[src/rtl/pe_seq_pkg.sv]
// Shared types and default sizing for the processing-element sequencer.
// The controller, its interface and the watchdog all import this package.
package pe_seq_pkg;

    localparam int DEF_DW  = 16;
    localparam int DEF_CW  = 8;
    localparam int DEF_TMO = 255;

    typedef enum logic [1:0] {
        IDLE = 2'd0,
        FEED = 2'd1,
        WAIT = 2'd2,
        HOLD = 2'd3
    } state_t;

endpackage

[src/rtl/pe_seq_ctrl_if.sv]
// Host-side bundle of the sequencer: command, operand stream and result handshakes.
// The master modport is the host side; the slave modport is the sequencer side.
interface pe_seq_ctrl_if
    import pe_seq_pkg::*;
#(
    parameter int DW = DEF_DW,
    parameter int CW = DEF_CW
);

    logic                 cmd_valid;
    logic                 cmd_ready;
    logic [CW-1:0]        cmd_len;

    logic                 op_valid;
    logic                 op_ready;
    logic signed [DW-1:0] op_a;
    logic signed [DW-1:0] op_b;

    logic                 res_valid;
    logic                 res_ready;
    logic signed [DW-1:0] res_sum;
    logic                 res_sat;
    logic                 res_err;

    modport master (
        output cmd_valid, cmd_len, op_valid, op_a, op_b, res_ready,
        input  cmd_ready, op_ready, res_valid, res_sum, res_sat, res_err
    );

    modport slave (
        input  cmd_valid, cmd_len, op_valid, op_a, op_b, res_ready,
        output cmd_ready, op_ready, res_valid, res_sum, res_sat, res_err
    );

endinterface

[src/rtl/pe_seq_tmr.sv]
// Watchdog counter for the wait-for-result phase.
// Counts enabled cycles from zero and sticks at TMO, where expired is raised.
module pe_seq_tmr
    import pe_seq_pkg::*;
#(
    parameter int TMO = DEF_TMO
) (
    input  logic clk,
    input  logic rst_n,
    input  logic clear,
    input  logic enable,
    output logic expired
);

    localparam int            TW    = $clog2(TMO + 1);
    localparam logic [TW-1:0] LIMIT = TW'(TMO);

    logic [TW-1:0] count;

    always_ff @(posedge clk) begin
        if (!rst_n || clear) begin
            count <= '0;
        end else if (enable && count != LIMIT) begin
            count <= count + 1'b1;
        end
    end

    assign expired = (count == LIMIT);

endmodule

[src/rtl/pe_seq_ctrl.sv]
// Sequencer for one systolic PE: takes a dot-product command, streams operand pairs
// into the PE FIFOs, then returns the PE's final sum on a valid/ready result port.
module pe_seq_ctrl
    import pe_seq_pkg::*;
#(
    parameter int DW  = DEF_DW,
    parameter int CW  = DEF_CW,
    parameter int TMO = DEF_TMO
) (
    input  logic                 clk,
    input  logic                 rst_n,
    pe_seq_ctrl_if.slave         host,
    output logic signed [DW-1:0] pe_a_in,
    output logic signed [DW-1:0] pe_b_in,
    output logic                 pe_awe,
    output logic                 pe_bwe,
    input  logic                 pe_aff,
    input  logic                 pe_bff,
    output logic [CW-1:0]        pe_max_cntr,
    input  logic                 pe_fout,
    input  logic                 pe_sat,
    input  logic signed [DW-1:0] pe_s_out,
    output logic                 busy
);

    state_t               state;
    state_t               state_nxt;
    logic [CW-1:0]        rem;
    logic                 op_ready_int;
    logic                 fire;
    logic                 tmr_clear;
    logic                 tmr_en;
    logic                 tmr_expired;
    logic signed [DW-1:0] res_sum_q;
    logic                 res_sat_q;
    logic                 res_err_q;

    // Almost-full leaves room for exactly the one registered write still in flight.
    assign op_ready_int = (state == FEED) && !pe_aff && !pe_bff;
    assign fire         = host.op_valid && op_ready_int;

    assign host.op_ready  = op_ready_int;
    assign host.cmd_ready = (state == IDLE);
    assign host.res_valid = (state == HOLD);
    assign host.res_sum   = res_sum_q;
    assign host.res_sat   = res_sat_q;
    assign host.res_err   = res_err_q;
    assign busy           = (state != IDLE);

    pe_seq_tmr #(
        .TMO (TMO)
    ) u_tmr (
        .clk     (clk),
        .rst_n   (rst_n),
        .clear   (tmr_clear),
        .enable  (tmr_en),
        .expired (tmr_expired)
    );

    always_ff @(posedge clk) begin
        if (!rst_n) begin
            state <= IDLE;
        end else begin
            state <= state_nxt;
        end
    end

    always_comb begin
        state_nxt = state;
        tmr_clear = 1'b0;
        tmr_en    = 1'b0;
        case (state)
            IDLE: begin
                if (host.cmd_valid) begin
                    state_nxt = (host.cmd_len == '0) ? HOLD : FEED;
                end
            end
            FEED: begin
                if (fire && rem == CW'(1)) begin
                    state_nxt = WAIT;
                    tmr_clear = 1'b1;
                end
            end
            WAIT: begin
                tmr_en = 1'b1;
                if (pe_fout || tmr_expired) begin
                    state_nxt = HOLD;
                end
            end
            HOLD: begin
                if (host.res_ready) begin
                    state_nxt = IDLE;
                end
            end
            default: state_nxt = IDLE;
        endcase
    end

    // A real PE sum always beats a watchdog expiry landing in the same cycle.
    always_ff @(posedge clk) begin
        if (!rst_n) begin
            rem         <= '0;
            pe_max_cntr <= '0;
            pe_a_in     <= '0;
            pe_b_in     <= '0;
            pe_awe      <= 1'b0;
            pe_bwe      <= 1'b0;
            res_sum_q   <= '0;
            res_sat_q   <= 1'b0;
            res_err_q   <= 1'b0;
        end else begin
            pe_awe <= fire;
            pe_bwe <= fire;
            if (fire) begin
                pe_a_in <= host.op_a;
                pe_b_in <= host.op_b;
                rem     <= rem - 1'b1;
            end
            if (state == IDLE && host.cmd_valid) begin
                pe_max_cntr <= host.cmd_len;
                rem         <= host.cmd_len;
                if (host.cmd_len == '0) begin
                    res_sum_q <= '0;
                    res_sat_q <= 1'b0;
                    res_err_q <= 1'b1;
                end
            end
            if (state == WAIT) begin
                if (pe_fout) begin
                    res_sum_q <= pe_s_out;
                    res_sat_q <= pe_sat;
                    res_err_q <= 1'b0;
                end else if (tmr_expired) begin
                    res_sum_q <= '0;
                    res_sat_q <= 1'b0;
                    res_err_q <= 1'b1;
                end
            end
        end
    end

endmodule

[src/flat_wrapper.sv]
// flat-port wrapper written by rule: the top's interface ports become plain ports
module pe_seq_ctrl_flat import pe_seq_pkg::*;
#(
    parameter int DW  = DEF_DW,
    parameter int CW  = DEF_CW,
    parameter int TMO = DEF_TMO
)
  (clk, rst_n, pe_a_in, pe_b_in, pe_awe, pe_bwe, pe_aff, pe_bff, pe_max_cntr, pe_fout, pe_sat, pe_s_out, busy, host_cmd_valid, host_cmd_len, host_op_valid, host_op_a, host_op_b, host_res_ready, host_cmd_ready, host_op_ready, host_res_valid, host_res_sum, host_res_sat, host_res_err);
  pe_seq_ctrl_if #(.DW(DW), .CW(CW)) host_i ();
  input  logic clk;
  input  logic rst_n;
  output logic signed [DW-1:0] pe_a_in;
  output logic signed [DW-1:0] pe_b_in;
  output logic pe_awe;
  output logic pe_bwe;
  input  logic pe_aff;
  input  logic pe_bff;
  output logic [CW-1:0] pe_max_cntr;
  input  logic pe_fout;
  input  logic pe_sat;
  input  logic signed [DW-1:0] pe_s_out;
  output logic busy;
  input wire logic [$bits(host_i.cmd_valid)-1:0] host_cmd_valid;
  input wire logic [$bits(host_i.cmd_len)-1:0] host_cmd_len;
  input wire logic [$bits(host_i.op_valid)-1:0] host_op_valid;
  input wire logic [$bits(host_i.op_a)-1:0] host_op_a;
  input wire logic [$bits(host_i.op_b)-1:0] host_op_b;
  input wire logic [$bits(host_i.res_ready)-1:0] host_res_ready;
  output wire logic [$bits(host_i.cmd_ready)-1:0] host_cmd_ready;
  output wire logic [$bits(host_i.op_ready)-1:0] host_op_ready;
  output wire logic [$bits(host_i.res_valid)-1:0] host_res_valid;
  output wire logic [$bits(host_i.res_sum)-1:0] host_res_sum;
  output wire logic [$bits(host_i.res_sat)-1:0] host_res_sat;
  output wire logic [$bits(host_i.res_err)-1:0] host_res_err;
  assign host_i.cmd_valid = host_cmd_valid;
  assign host_i.cmd_len = host_cmd_len;
  assign host_i.op_valid = host_op_valid;
  assign host_i.op_a = host_op_a;
  assign host_i.op_b = host_op_b;
  assign host_i.res_ready = host_res_ready;
  assign host_cmd_ready = host_i.cmd_ready;
  assign host_op_ready = host_i.op_ready;
  assign host_res_valid = host_i.res_valid;
  assign host_res_sum = host_i.res_sum;
  assign host_res_sat = host_i.res_sat;
  assign host_res_err = host_i.res_err;
  pe_seq_ctrl #(.DW(DW), .CW(CW), .TMO(TMO)) u_core (.clk(clk), .rst_n(rst_n), .host(host_i), .pe_a_in(pe_a_in), .pe_b_in(pe_b_in), .pe_awe(pe_awe), .pe_bwe(pe_bwe), .pe_aff(pe_aff), .pe_bff(pe_bff), .pe_max_cntr(pe_max_cntr), .pe_fout(pe_fout), .pe_sat(pe_sat), .pe_s_out(pe_s_out), .busy(busy));
endmodule
[config.mk]
export PLATFORM = ihp-sg13g2
export DESIGN_NAME = pe_seq_ctrl_flat
export DESIGN_NICKNAME = d
export VERILOG_FILES = /design/src/rtl/pe_seq_pkg.sv /design/src/rtl/pe_seq_ctrl_if.sv /design/src/rtl/pe_seq_tmr.sv /design/src/rtl/pe_seq_ctrl.sv /design/src/flat_wrapper.sv
export SDC_FILE = /design/constraint.sdc
export NUM_CORES = 1
export LEC_CHECK = 0
export BUFFER_PORTS_ARGS = -buffer_cell sg13g2_buf_2
export CAP_MARGIN = 30
export CORE_ASPECT_RATIO = 0.75
export CORE_MARGIN = 24
export CORE_UTILIZATION = 45
export DETAILED_ROUTE_END_ITERATION = 6
export PLACE_DENSITY = 0.79
export SYNTH_ARGS = -nofsm -noshare
export SYNTH_HDL_FRONTEND = slang
export SYNTH_SLANG_ARGS = --single-unit
export TNS_END_PERCENT = 10
[constraint.sdc]
create_clock -name clk -period 2.54 [get_ports clk]
set_input_delay 0.381 -clock clk [delete_from_list [all_inputs] [get_ports clk]]
set_output_delay 0.381 -clock clk [all_outputs]
set_load 0.01 [all_outputs]
[ihp-sg13g2_excerpts/config.mk]
# Excerpt of ihp-sg13g2/config.mk
# The design's config.mk overrides what is set with ?=.
export DONT_USE_CELLS += \
sg13g2_lgcp_1 \
sg13g2_sighold \
sg13g2_slgcp_1 \
sg13g2_dfrbp_2
export IO_PLACER_V ?= Metal2
export IO_PLACER_H ?= Metal3
export MIN_ROUTING_LAYER    ?= Metal2
export MAX_ROUTING_LAYER    ?= Metal5
[ihp-sg13g2_excerpts/tech.lef]
# Excerpt of ihp-sg13g2/lef/sg13g2_tech.lef
LAYER Metal1
  TYPE ROUTING ;
  DIRECTION HORIZONTAL ;
  PITCH 0.42 ;
  WIDTH 0.16 ;
END Metal1
LAYER Metal2
  TYPE ROUTING ;
  DIRECTION VERTICAL ;
  PITCH 0.48 ;
  WIDTH 0.20 ;
END Metal2
LAYER Metal3
  TYPE ROUTING ;
  DIRECTION HORIZONTAL ;
  PITCH 0.42 ;
  WIDTH 0.20 ;
END Metal3
LAYER Metal4
  TYPE ROUTING ;
  DIRECTION VERTICAL ;
  PITCH 0.48 ;
  WIDTH 0.20 ;
END Metal4
LAYER Metal5
  TYPE ROUTING ;
  DIRECTION HORIZONTAL ;
  PITCH 0.42 ;
  WIDTH 0.20 ;
END Metal5
# Excerpt of ihp-sg13g2/lef/sg13g2_stdcell.lef
SITE CoreSite
  CLASS CORE ;
  SIZE 0.48 BY 3.78 ;
END CoreSite
[ihp-sg13g2_excerpts/setRC.tcl]
# Excerpt of ihp-sg13g2/setRC.tcl
# Resistance in kohm and capacitance in pF, per um of wire. Final timing uses extracted values instead.
set_layer_rc -layer Metal2 -resistance 2.53519E-03 -capacitance 1.69121E-04
set_layer_rc -layer Metal3 -resistance 1.54329E-03 -capacitance 1.82832E-04
set_layer_rc -layer Metal4 -resistance 6.31424E-04 -capacitance 1.66454E-04
set_layer_rc -layer Metal5 -resistance 6.84051E-04 -capacitance 8.57431E-05
set_wire_rc -signal -resistance 2.07259E-03 -capacitance 1.73072E-04
set_wire_rc -clock -resistance 2.48603E-03 -capacitance 1.44812E-04
[ihp-sg13g2_excerpts/cells.lib]
/* Parts of the Liberty data used for synthesis and timing (excerpt, values as in the source). It
   holds, for a selection of cell families, the type with the most total area after synthesis. Some
   cells of the worst setup path after synthesis are included. Some of that path's arcs have their
   delay table, with only the index points near the path's slews and loads. Where several tables fit
   an arc's edges, the slowest sets its delay; tables that set no delay on this path are left out.
   Everything else is left out. */
/* ihp-sg13g2/lib/sg13g2_stdcell_typ_1p20V_25C.lib */
library (sg13g2_stdcell_typ_1p20V_25C) {
  delay_model : table_lookup;
  capacitive_load_unit (1,pf);
  leakage_power_unit : "1pW";
  time_unit : "1ns";
  voltage_unit : "1V";
  input_threshold_pct_fall : 50;
  input_threshold_pct_rise : 50;
  nom_temperature : 25;
  nom_voltage : 1.2;
  output_threshold_pct_fall : 50;
  output_threshold_pct_rise : 50;
  slew_lower_threshold_pct_fall : 20;
  slew_lower_threshold_pct_rise : 20;
  slew_upper_threshold_pct_fall : 80;
  slew_upper_threshold_pct_rise : 80;
  operating_conditions (sg13g2_stdcell_typ_1p20V_25C) {
    process : 1;
    temperature : 25;
    voltage : 1.2;
  }
  lu_table_template (TIMING_DELAY_7x7ds1) {
    variable_1 : input_net_transition;
    variable_2 : total_output_net_capacitance;
  }
  cell (sg13g2_a21oi_1) {
    area : 9.072;
    cell_leakage_power : 114.477;
    pin (Y) {
      direction : "output";
      function : "!((A1*A2)+B1)";
    }
    pin (A1) {
      direction : "input";
      capacitance : 0.00301392;
      rise_capacitance : 0.00298592;
      fall_capacitance : 0.00304192;
    }
    pin (A2) {
      direction : "input";
      capacitance : 0.00304949;
      rise_capacitance : 0.00309582;
      fall_capacitance : 0.00300316;
    }
    pin (B1) {
      direction : "input";
      capacitance : 0.00287829;
      rise_capacitance : 0.0029488;
      fall_capacitance : 0.00280779;
    }
  }
  cell (sg13g2_and3_1) {
    area : 12.7008;
    pin (X) {
      direction : "output";
      function : "(A*B*C)";
      timing () {
        related_pin : "B";
        timing_sense : positive_unate;
        timing_type : combinational;
        cell_rise (TIMING_DELAY_7x7ds1) {
          index_1 ("0.174, 0.3294");
          index_2 ("0.001, 0.0234");
          values ( \
            "0.152556, 0.230409", \
            "0.186527, 0.267492" \
          );
        }
      }
    }
    pin (A) {
      direction : "input";
      capacitance : 0.00253572;
      rise_capacitance : 0.0025286;
      fall_capacitance : 0.00254283;
    }
    pin (B) {
      direction : "input";
      capacitance : 0.00251441;
      rise_capacitance : 0.00255653;
      fall_capacitance : 0.00247229;
    }
    pin (C) {
      direction : "input";
      capacitance : 0.00252248;
      rise_capacitance : 0.00257661;
      fall_capacitance : 0.00246835;
    }
  }
  cell (sg13g2_buf_2) {
    area : 9.072;
    pin (X) {
      direction : "output";
      function : "A";
      timing () {
        related_pin : "A";
        timing_sense : positive_unate;
        timing_type : combinational;
        cell_rise (TIMING_DELAY_7x7ds1) {
          index_1 ("0.0186, 0.0966");
          index_2 ("0.001, 0.0468");
          values ( \
            "0.0560683, 0.126202", \
            "0.0935084, 0.164723" \
          );
        }
      }
    }
    pin (A) {
      direction : "input";
      capacitance : 0.00261926;
      rise_capacitance : 0.002663;
      fall_capacitance : 0.00257552;
    }
  }
  cell (sg13g2_dfrbpq_1) {
    area : 48.9888;
    cell_leakage_power : 510.516;
    pin (Q) {
      direction : "output";
      function : "IQ";
    }
    pin (CLK) {
      direction : "input";
      capacitance : 0.00276968;
      rise_capacitance : 0.00296935;
      fall_capacitance : 0.00253673;
    }
    pin (D) {
      direction : "input";
      capacitance : 0.00141962;
      rise_capacitance : 0.00140953;
      fall_capacitance : 0.00142972;
    }
    pin (RESET_B) {
      direction : "input";
      capacitance : 0.00508666;
      rise_capacitance : 0.00509659;
      fall_capacitance : 0.00507838;
    }
    ff (IQ,IQN) {
      clear : "RESET_B'";
      clocked_on : "CLK";
      next_state : "D";
    }
  }
  cell (sg13g2_mux2_1) {
    area : 18.144;
    pin (X) {
      direction : "output";
      function : "(!S*A0)+(S*A1)";
      timing () {
        related_pin : "S";
        timing_sense : negative_unate;
        timing_type : combinational;
        when : "(A0 * !A1)";
        cell_fall (TIMING_DELAY_7x7ds1) {
          index_1 ("0.0186, 0.0966");
          index_2 ("0.001, 0.0234, 0.039");
          values ( \
            "0.138607, 0.204684, 0.240811", \
            "0.171992, 0.237997, 0.274246" \
          );
        }
      }
    }
    pin (A0) {
      direction : "input";
      capacitance : 0.00278055;
      rise_capacitance : 0.00282301;
      fall_capacitance : 0.00273808;
    }
    pin (A1) {
      direction : "input";
      capacitance : 0.00288461;
      rise_capacitance : 0.0029269;
      fall_capacitance : 0.00284232;
    }
    pin (S) {
      direction : "input";
      capacitance : 0.00505031;
      rise_capacitance : 0.00509659;
      fall_capacitance : 0.00500403;
    }
  }
  cell (sg13g2_nand2_1) {
    area : 7.2576;
    cell_leakage_power : 81.2456;
    pin (Y) {
      direction : "output";
      function : "!(A*B)";
    }
    pin (A) {
      direction : "input";
      capacitance : 0.00288593;
      rise_capacitance : 0.00292764;
      fall_capacitance : 0.00284422;
    }
    pin (B) {
      direction : "input";
      capacitance : 0.00297812;
      rise_capacitance : 0.00309603;
      fall_capacitance : 0.0028602;
    }
  }
  cell (sg13g2_o21ai_1) {
    area : 9.072;
    pin (Y) {
      direction : "output";
      function : "!((A1+A2)*B1)";
      timing () {
        related_pin : "A1";
        timing_sense : negative_unate;
        timing_type : combinational;
        cell_rise (TIMING_DELAY_7x7ds1) {
          index_1 ("0.0186, 0.0966");
          index_2 ("0.001, 0.0234");
          values ( \
            "0.0668415, 0.223627", \
            "0.0953483, 0.256032" \
          );
        }
      }
    }
    pin (A1) {
      direction : "input";
      capacitance : 0.00337155;
      rise_capacitance : 0.00346418;
      fall_capacitance : 0.00327892;
    }
    pin (A2) {
      direction : "input";
      capacitance : 0.0033406;
      rise_capacitance : 0.00352754;
      fall_capacitance : 0.00315366;
    }
    pin (B1) {
      direction : "input";
      capacitance : 0.00320963;
      rise_capacitance : 0.00329962;
      fall_capacitance : 0.00311964;
    }
  }
}
## Yosys cells after proc, flatten, opt, wreduce, memory -nomap -nowiden

Cells that the tools add are included.

| storage, ports and cells | value |
|---|---|
| bits in registers | 77 |
| latch bits | 0 |
| bits in writable memories | 0 |
| bits in read-only memories | 0 |
| output and inout bits | 64 |
| memories | 0 |

| cells by class | value |
|---|---|
| add/sub/neg operators | 2 |
| $mul | 0 |
| div/mod/pow operators | 0 |
| magnitude comparators | 0 |
| eq/ne operators | 10 |
| shift-type cells | 0 |
| multiplexer cells | 26 |
| bitwise gates (word level) | 0 |
| reductions and logical operators | 16 |

Operators by type and width:

| cell | count |
|---|---|
| 16-bit two-way mux | 5 |
| 8-bit two-way mux | 2 |
| 1-bit two-way mux | 13 |
| 2-bit two-way mux | 5 |
| 8-bit by 1-bit adder with 8-bit output (second input constant) | 1 |
| 8-bit by 1-bit equality test with 1-bit output (second input constant) | 1 |
| 8-bit equality test (second input constant) | 1 |
| 8-bit zero test | 1 |
| 8-bit inequality test (second input constant) | 1 |
| 2-bit case mux with 4 select lines | 1 |
| 8-bit by 1-bit subtractor with 8-bit output (second input constant) | 1 |
| 1-bit logical AND | 6 |
| 2-bit inequality test (second input constant) | 3 |
| 2-bit equality test (second input constant) | 2 |
| 4-bit AND reduction | 1 |
| 2-bit nonzero test | 2 |
| 1-bit zero test | 3 |
| 2-bit by 1-bit equality test with 1-bit output (second input constant) | 1 |
| 2-bit zero test | 1 |
| 1-bit logical OR | 2 |
| 2-bit by 1-bit inequality test with 1-bit output (second input constant) | 1 |

## Depth between registers and ports, before layout

| logic depth | value |
|---|---|
| depth after elaboration | 8 |
| gate-level depth with buffers | 7 |
| depth with buffers taken out | 5 |

## Cells and area by module

A second synthesis with hierarchy kept.

| unflattened totals | value |
|---|---|
| cells, all modules | 418 |
| area, all modules | 6905.4 sq um |

By module, submodules not included:

| module | times used | cells each | area each (sq um) |
|---|---|---|---|
| pe_seq_ctrl | 1 | 370 | 6139.7 |
| pe_seq_tmr | 1 | 48 | 765.7 |

## Worst setup path before layout

No wires, ideal clock.

| path | value |
|---|---|
| path kind | input-to-reg |
| start | input pe_aff |
| end | register u_core.rem[2] |
| setup time | 0.127 ns |
| arrival time | 1.048 ns |
| data required time | 2.413 ns |
| slack | 1.366 ns |
| stages on the path | 5 |
| cells stage by stage | nor2_1 and3_1 buf_2 mux2_1 o21ai_1 |

| on the way | value |
|---|---|
| longest elaborated chain between the ends | 5 |

Ends and longest elaborated chain:

| item | RTL line | source |
|---|---|---|
| from (decl) | flat_wrapper.sv:16 | `input logic pe_aff;` |
| 1-bit zero test | pe_seq_ctrl.sv:39 | `assign op_ready_int = (state == FEED) && !pe_aff && !pe_bff;` |
| 1-bit logical AND (2 in a row) | pe_seq_ctrl.sv:39 |  |
| 1-bit logical AND | pe_seq_ctrl.sv:40 | `assign fire = host.op_valid && op_ready_int;` |
| 2-bit nonzero test (no line) | - |  |
| to (signal assigned) | pe_seq_ctrl.sv:117 | `rem <= rem - 1'b1;` |
| to (signal assigned) | pe_seq_ctrl.sv:121 | `rem <= host.cmd_len;` |
| to (decl) | pe_seq_ctrl.sv:28 | `logic [CW-1:0] rem;` |

No other way between the ends.
A chain may end at the register's enable or synchronous reset.

## Worst setup path after layout

| path | value |
|---|---|
| start | register u_core.state[1] |
| end | register u_core.res_sum_q[4], in the netlist u_core.host.res_sum[4] |

| on the way | value |
|---|---|
| longest elaborated chain between the ends | 6 |

Ends and longest elaborated chain:

| item | RTL line | source |
|---|---|---|
| from (decl) | pe_seq_ctrl.sv:26 | `state_t state;` |
| from (signal assigned) | pe_seq_ctrl.sv:64 | `state <= state_nxt;` |
| 2-bit zero test | pe_seq_ctrl.sv:119 | `if (state == IDLE && host.cmd_valid) begin` |
| 1-bit logical AND | pe_seq_ctrl.sv:119 |  |
| 16-bit two-way mux | pe_seq_ctrl.sv:119 |  |
| 16-bit two-way mux | pe_seq_ctrl.sv:133 | `end else if (tmr_expired) begin` |
| 16-bit two-way mux | pe_seq_ctrl.sv:129 | `if (pe_fout) begin` |
| 16-bit two-way mux (*) | pe_seq_ctrl.sv:128 | `if (state == WAIT) begin` |
| to (signal assigned) | pe_seq_ctrl.sv:130 | `res_sum_q <= pe_s_out;` |
| to (decl) | pe_seq_ctrl.sv:34 | `logic signed [DW-1:0] res_sum_q;` |

Mark *: on every way between the ends. The rest lies on a longest branch, timed or not.

## The excerpt's cells in the synthesized netlist

Cells by type:

| library cell | count | area (sq um) |
|---|---|---|
| dfrbpq_1 | 77 | 3772.1 |
| nand2_1 | 84 | 609.6 |
| a21oi_1 | 58 | 526.2 |
| o21ai_1 | 11 | 99.8 |
| buf_2 | 8 | 72.6 |
| and3_1 | 4 | 50.8 |
| mux2_1 | 1 | 18.1 |
| types not in the excerpt (22) | 126 | 1295.1 |
| total | 369 | 6444.4 |

## Worst setup path after synthesis, arc by arc

No wires, ideal clock.

| launch | value |
|---|---|
| path kind | input-to-reg |
| input arrival | 0.3810 ns |

Arcs:

| library cell | arc | edge in and out | slew at the input (ns) | fanout | load capacitance (pF) | cell delay (ns) | output arrival (ns) |
|---|---|---|---|---|---|---|---|
| nor2_1 | A -> Y | fall -> rise | 0.0000 | 7 | 0.0195 | 0.1431 | 0.5241 |
| and3_1 | B -> X | rise -> rise | 0.1753 | 1 | 0.0027 | 0.1586 | 0.6828 |
| buf_2 | A -> X | rise -> rise | 0.0341 | 10 | 0.0352 | 0.1161 | 0.7989 |
| mux2_1 | S -> X | rise -> fall | 0.0819 | 1 | 0.0033 | 0.1724 | 0.9713 |
| o21ai_1 | A1 -> Y | fall -> rise | 0.0366 | 1 | 0.0014 | 0.0763 | 1.0476 |

| end of the path | value |
|---|---|
| arrival time | 1.0476 ns |
| data required time | 2.4133 ns |
| slack | 1.3658 ns |

==> results.md <==
- Status: finished, violations left
- Violated checks: max-fanout violations
- HPWL Detailed: 12.0 mm
- Die ar.: 0.0282 mm2
- Ant. Diodes: 0
- Post-CTS setup buffer count: 0
- Grt ovf: 0
- Vias per cell: 5.20
- Share of cells above drive strength 1: 24.9%
- Clock Path Buffers: 2
- Non-filler cells, final: 598
- Chip height: 152 um
- Top cell type's share of synthesized area: 58.5%
- Initial Util: 47.6%
- DR WL Metal3: 6.33 mm
- Headroom to the max-slew limit: 88.3%
- Standard-cell rows: 26
- Min Tclk post-route: 1.45 ns
- CTS Root Cell: buf_4
- Global-route wire length before repair: 22.0 mm
- Worst-Margin Slew: 0.293 ns
- Inserted Clock Buffers: 17
- # H-tree levels: 4
- # Max-Cap Violations: 0
- Min-delay worst type: primary input to flip-flop
- Final period util: 57.3%
- Layout area overhead: 32.5%
- Clock latency on the worst-skew pair: 0.33 ns
- Post-Syn Instances: 369
- Vias in the first global route: 3323
- Final setup TNS: 0 ns
- Resized Gates After CTS: 0
- Power Total: 2.64 mW
- Nets: 662
- WP data required: 2.75 ns
- Post-Place Cells: 578
- IO Pins: 129
- Arrival time worst endpoint: 1.67 ns
- Final antenna-violating net count: 0
- Tapcells: 0
- Final wirelength: 14.6 mm
- Seq/Total Area, Yosys: 58.5%
- CP Launch Type: flip-flop
- Fmax: 687 MHz
- Placement Setup Slack: 0.965 ns
- Leading cell type in the layout, fill and taps excluded: buf_2
- Leak: 351 nW
- Final Hold Viols: 0
- Starting DRC count in detailed routing: 233
- Skew final: 0.00648 ns
- Drt first pass iters: 4
- Pins Over Slew Limit: 0
- RSZ-0062 raised after global routing: no
- DR WL/cell: 24.3 um
- Port Buffers: 128
- DR WL Metal4: 230 um
- Wl on Metal2: 8.00 mm
- Max-fanout violation count: 1
- Avg Cell Area, Syn: 17.5 um2
- Initial antenna violation count: 0
- Critical-path maximum fanout: 8
- Final hold slack: 0.216 ns
- PwrDens: 309 mW/mm2
- Core box area: 0.0135 mm2
- Commonest cells after routing, fill and taps aside: buf_2 (128), nand2_1 (84), dfrbpq_1 (77), tiehi (77), a21oi_1 (58)
- Cell Area, Synth: 0.00644 mm2
- CTS Hold Bufs: 0
- Die width: 186 um
- Largest net degree at the start of global routing: 17
- Crit path kind: flip-flop to flip-flop
- Worst setup EP type: flip-flop
- Synthesis warning total: 1
- DRC viols: 0
- Routability Congestion: 0.527
- Number of synthesized register bits: 77
- TritonCTS clock tree: built
- Top cells by area, synth: dfrbpq_1 (59%), nand2_1 (9.5%), a21oi_1 (8.2%)
- GRT Util Overall: 6.97%
- Synth area leader: dfrbpq_1
- Final WS setup: 1.09 ns
- Peak VDD IR: 5.54 mV
- Clock Sinks: 77
- Clock-pin slew on the worst setup and hold paths: 0.03 ns
- Final setup fails: 0
- Synth unique cells: 29
- Total number of vias: 3110
-- report_power, final --
part	internal [mW]	switching [mW]
clock network	0.478	0.312
logic	0.0633	0.0917
registers	1.68	0.0139
-- path summary, 6_finish.rpt --
| check | startpoint | end | slack, ns | cells past startpoint |
|---|---|---|---|---|
| setup reg to reg | u_core.state[1] | u_core.host.res_sum[4] | 1.09 | 6 |
| hold reg to reg | u_core.pe_b_in[13] | u_core.pe_b_in[13] | 0.30 | 2 |
| hold / removal | host_op_b[10] | u_core.pe_b_in[10] | 0.22 | 3 |
| setup / recovery | u_core.state[1] | u_core.host.res_sum[4] | 1.09 | 6 |
-- routing by layer --
layer | up-vias | global-route usage, % | share of wire, %
Metal4 | 0 | 0 | 1.6
Metal5 | - | 0 | 0
Metal1 | 1702 | - | -
Metal3 | 48 | 10.9 | 43
Metal2 | 1360 | 17.6 | 55
-- layout make-up --
type,count,area [um2]
Timing Repair Buffer,157,1370
Sequential cell,77,3770
Tie cell,77,559
Fill cell,732,5000
Clock buffer,17,392
Inverter,9,49.0
Clock inverter,3,16.3
Multi-Input combinational cell,258,2380
-- sequential cells by signal (all words and copies together), names as in the netlist --
register	flops
u_core.pe_max_cntr	8
u_core.rem	8
u_core.state	2
u_core.pe_a_in	16
u_core.pe_awe	1
u_core.host.res_err	1
u_core.u_tmr.count	8
u_core.host.res_sat	1
u_core.host.res_sum	16
u_core.pe_b_in	16
-- worst max-delay path: stages, from the launching register on --
cell and delay [ns]:
dfrbpq_1 0.23, nor2b_2 0.13, and3_1 0.15, a221oi_1 0.28, buf_1 0.22, buf_1 0.19, a21o_1 0.14
-- cells by family after synthesis --
| family | count (synthesis) | share of synthesized area [%] |
|---|---|---|
| AOI/OAI and AO/OA | 103 | 16.2 |
| xor gates and xnor gates | 1 | 0.225 |
| buffers and inverters | 33 | 4.39 |
| DFF | 77 | 58.5 |
| muxes | 1 | 0.282 |
| other | 1 | 0.113 |
| and+or+nand+nor | 153 | 20.2 |
-- per-stage QoR --
step | cell area, um2 | util (%)
after floorplan | 7000 | -
after detailed placement | 8130 | 60.1
final | 8540 | 63.1
after global routing | 8540 | 63.1
after global placement | 8130 | 60.1
after CTS | 8540 | 63.1
-- cell usage after synthesis --
cell	instances
nand2_1	84
dfrbpq_1	77
a21oi_1	58
and2_1	23
a21o_1	22
buf_1	11
o21ai_1	11
nor2_1	10
a22oi_1	9
inv_1	9
buf_2	8
nor3_1	6
nand3_1	5
and3_1	4
and4_1	4
buf_4	4
nand4_1	4
or3_1	4
a221oi_1	3
nor4_1	3
nor2b_2	2
buf_8	1
mux2_1	1
nand2b_1	1
nor2_2	1
nor4_2	1
or2_1	1
tiehi	1
xnor2_1	1
Note: power is estimated with default switching activity, not from simulation.
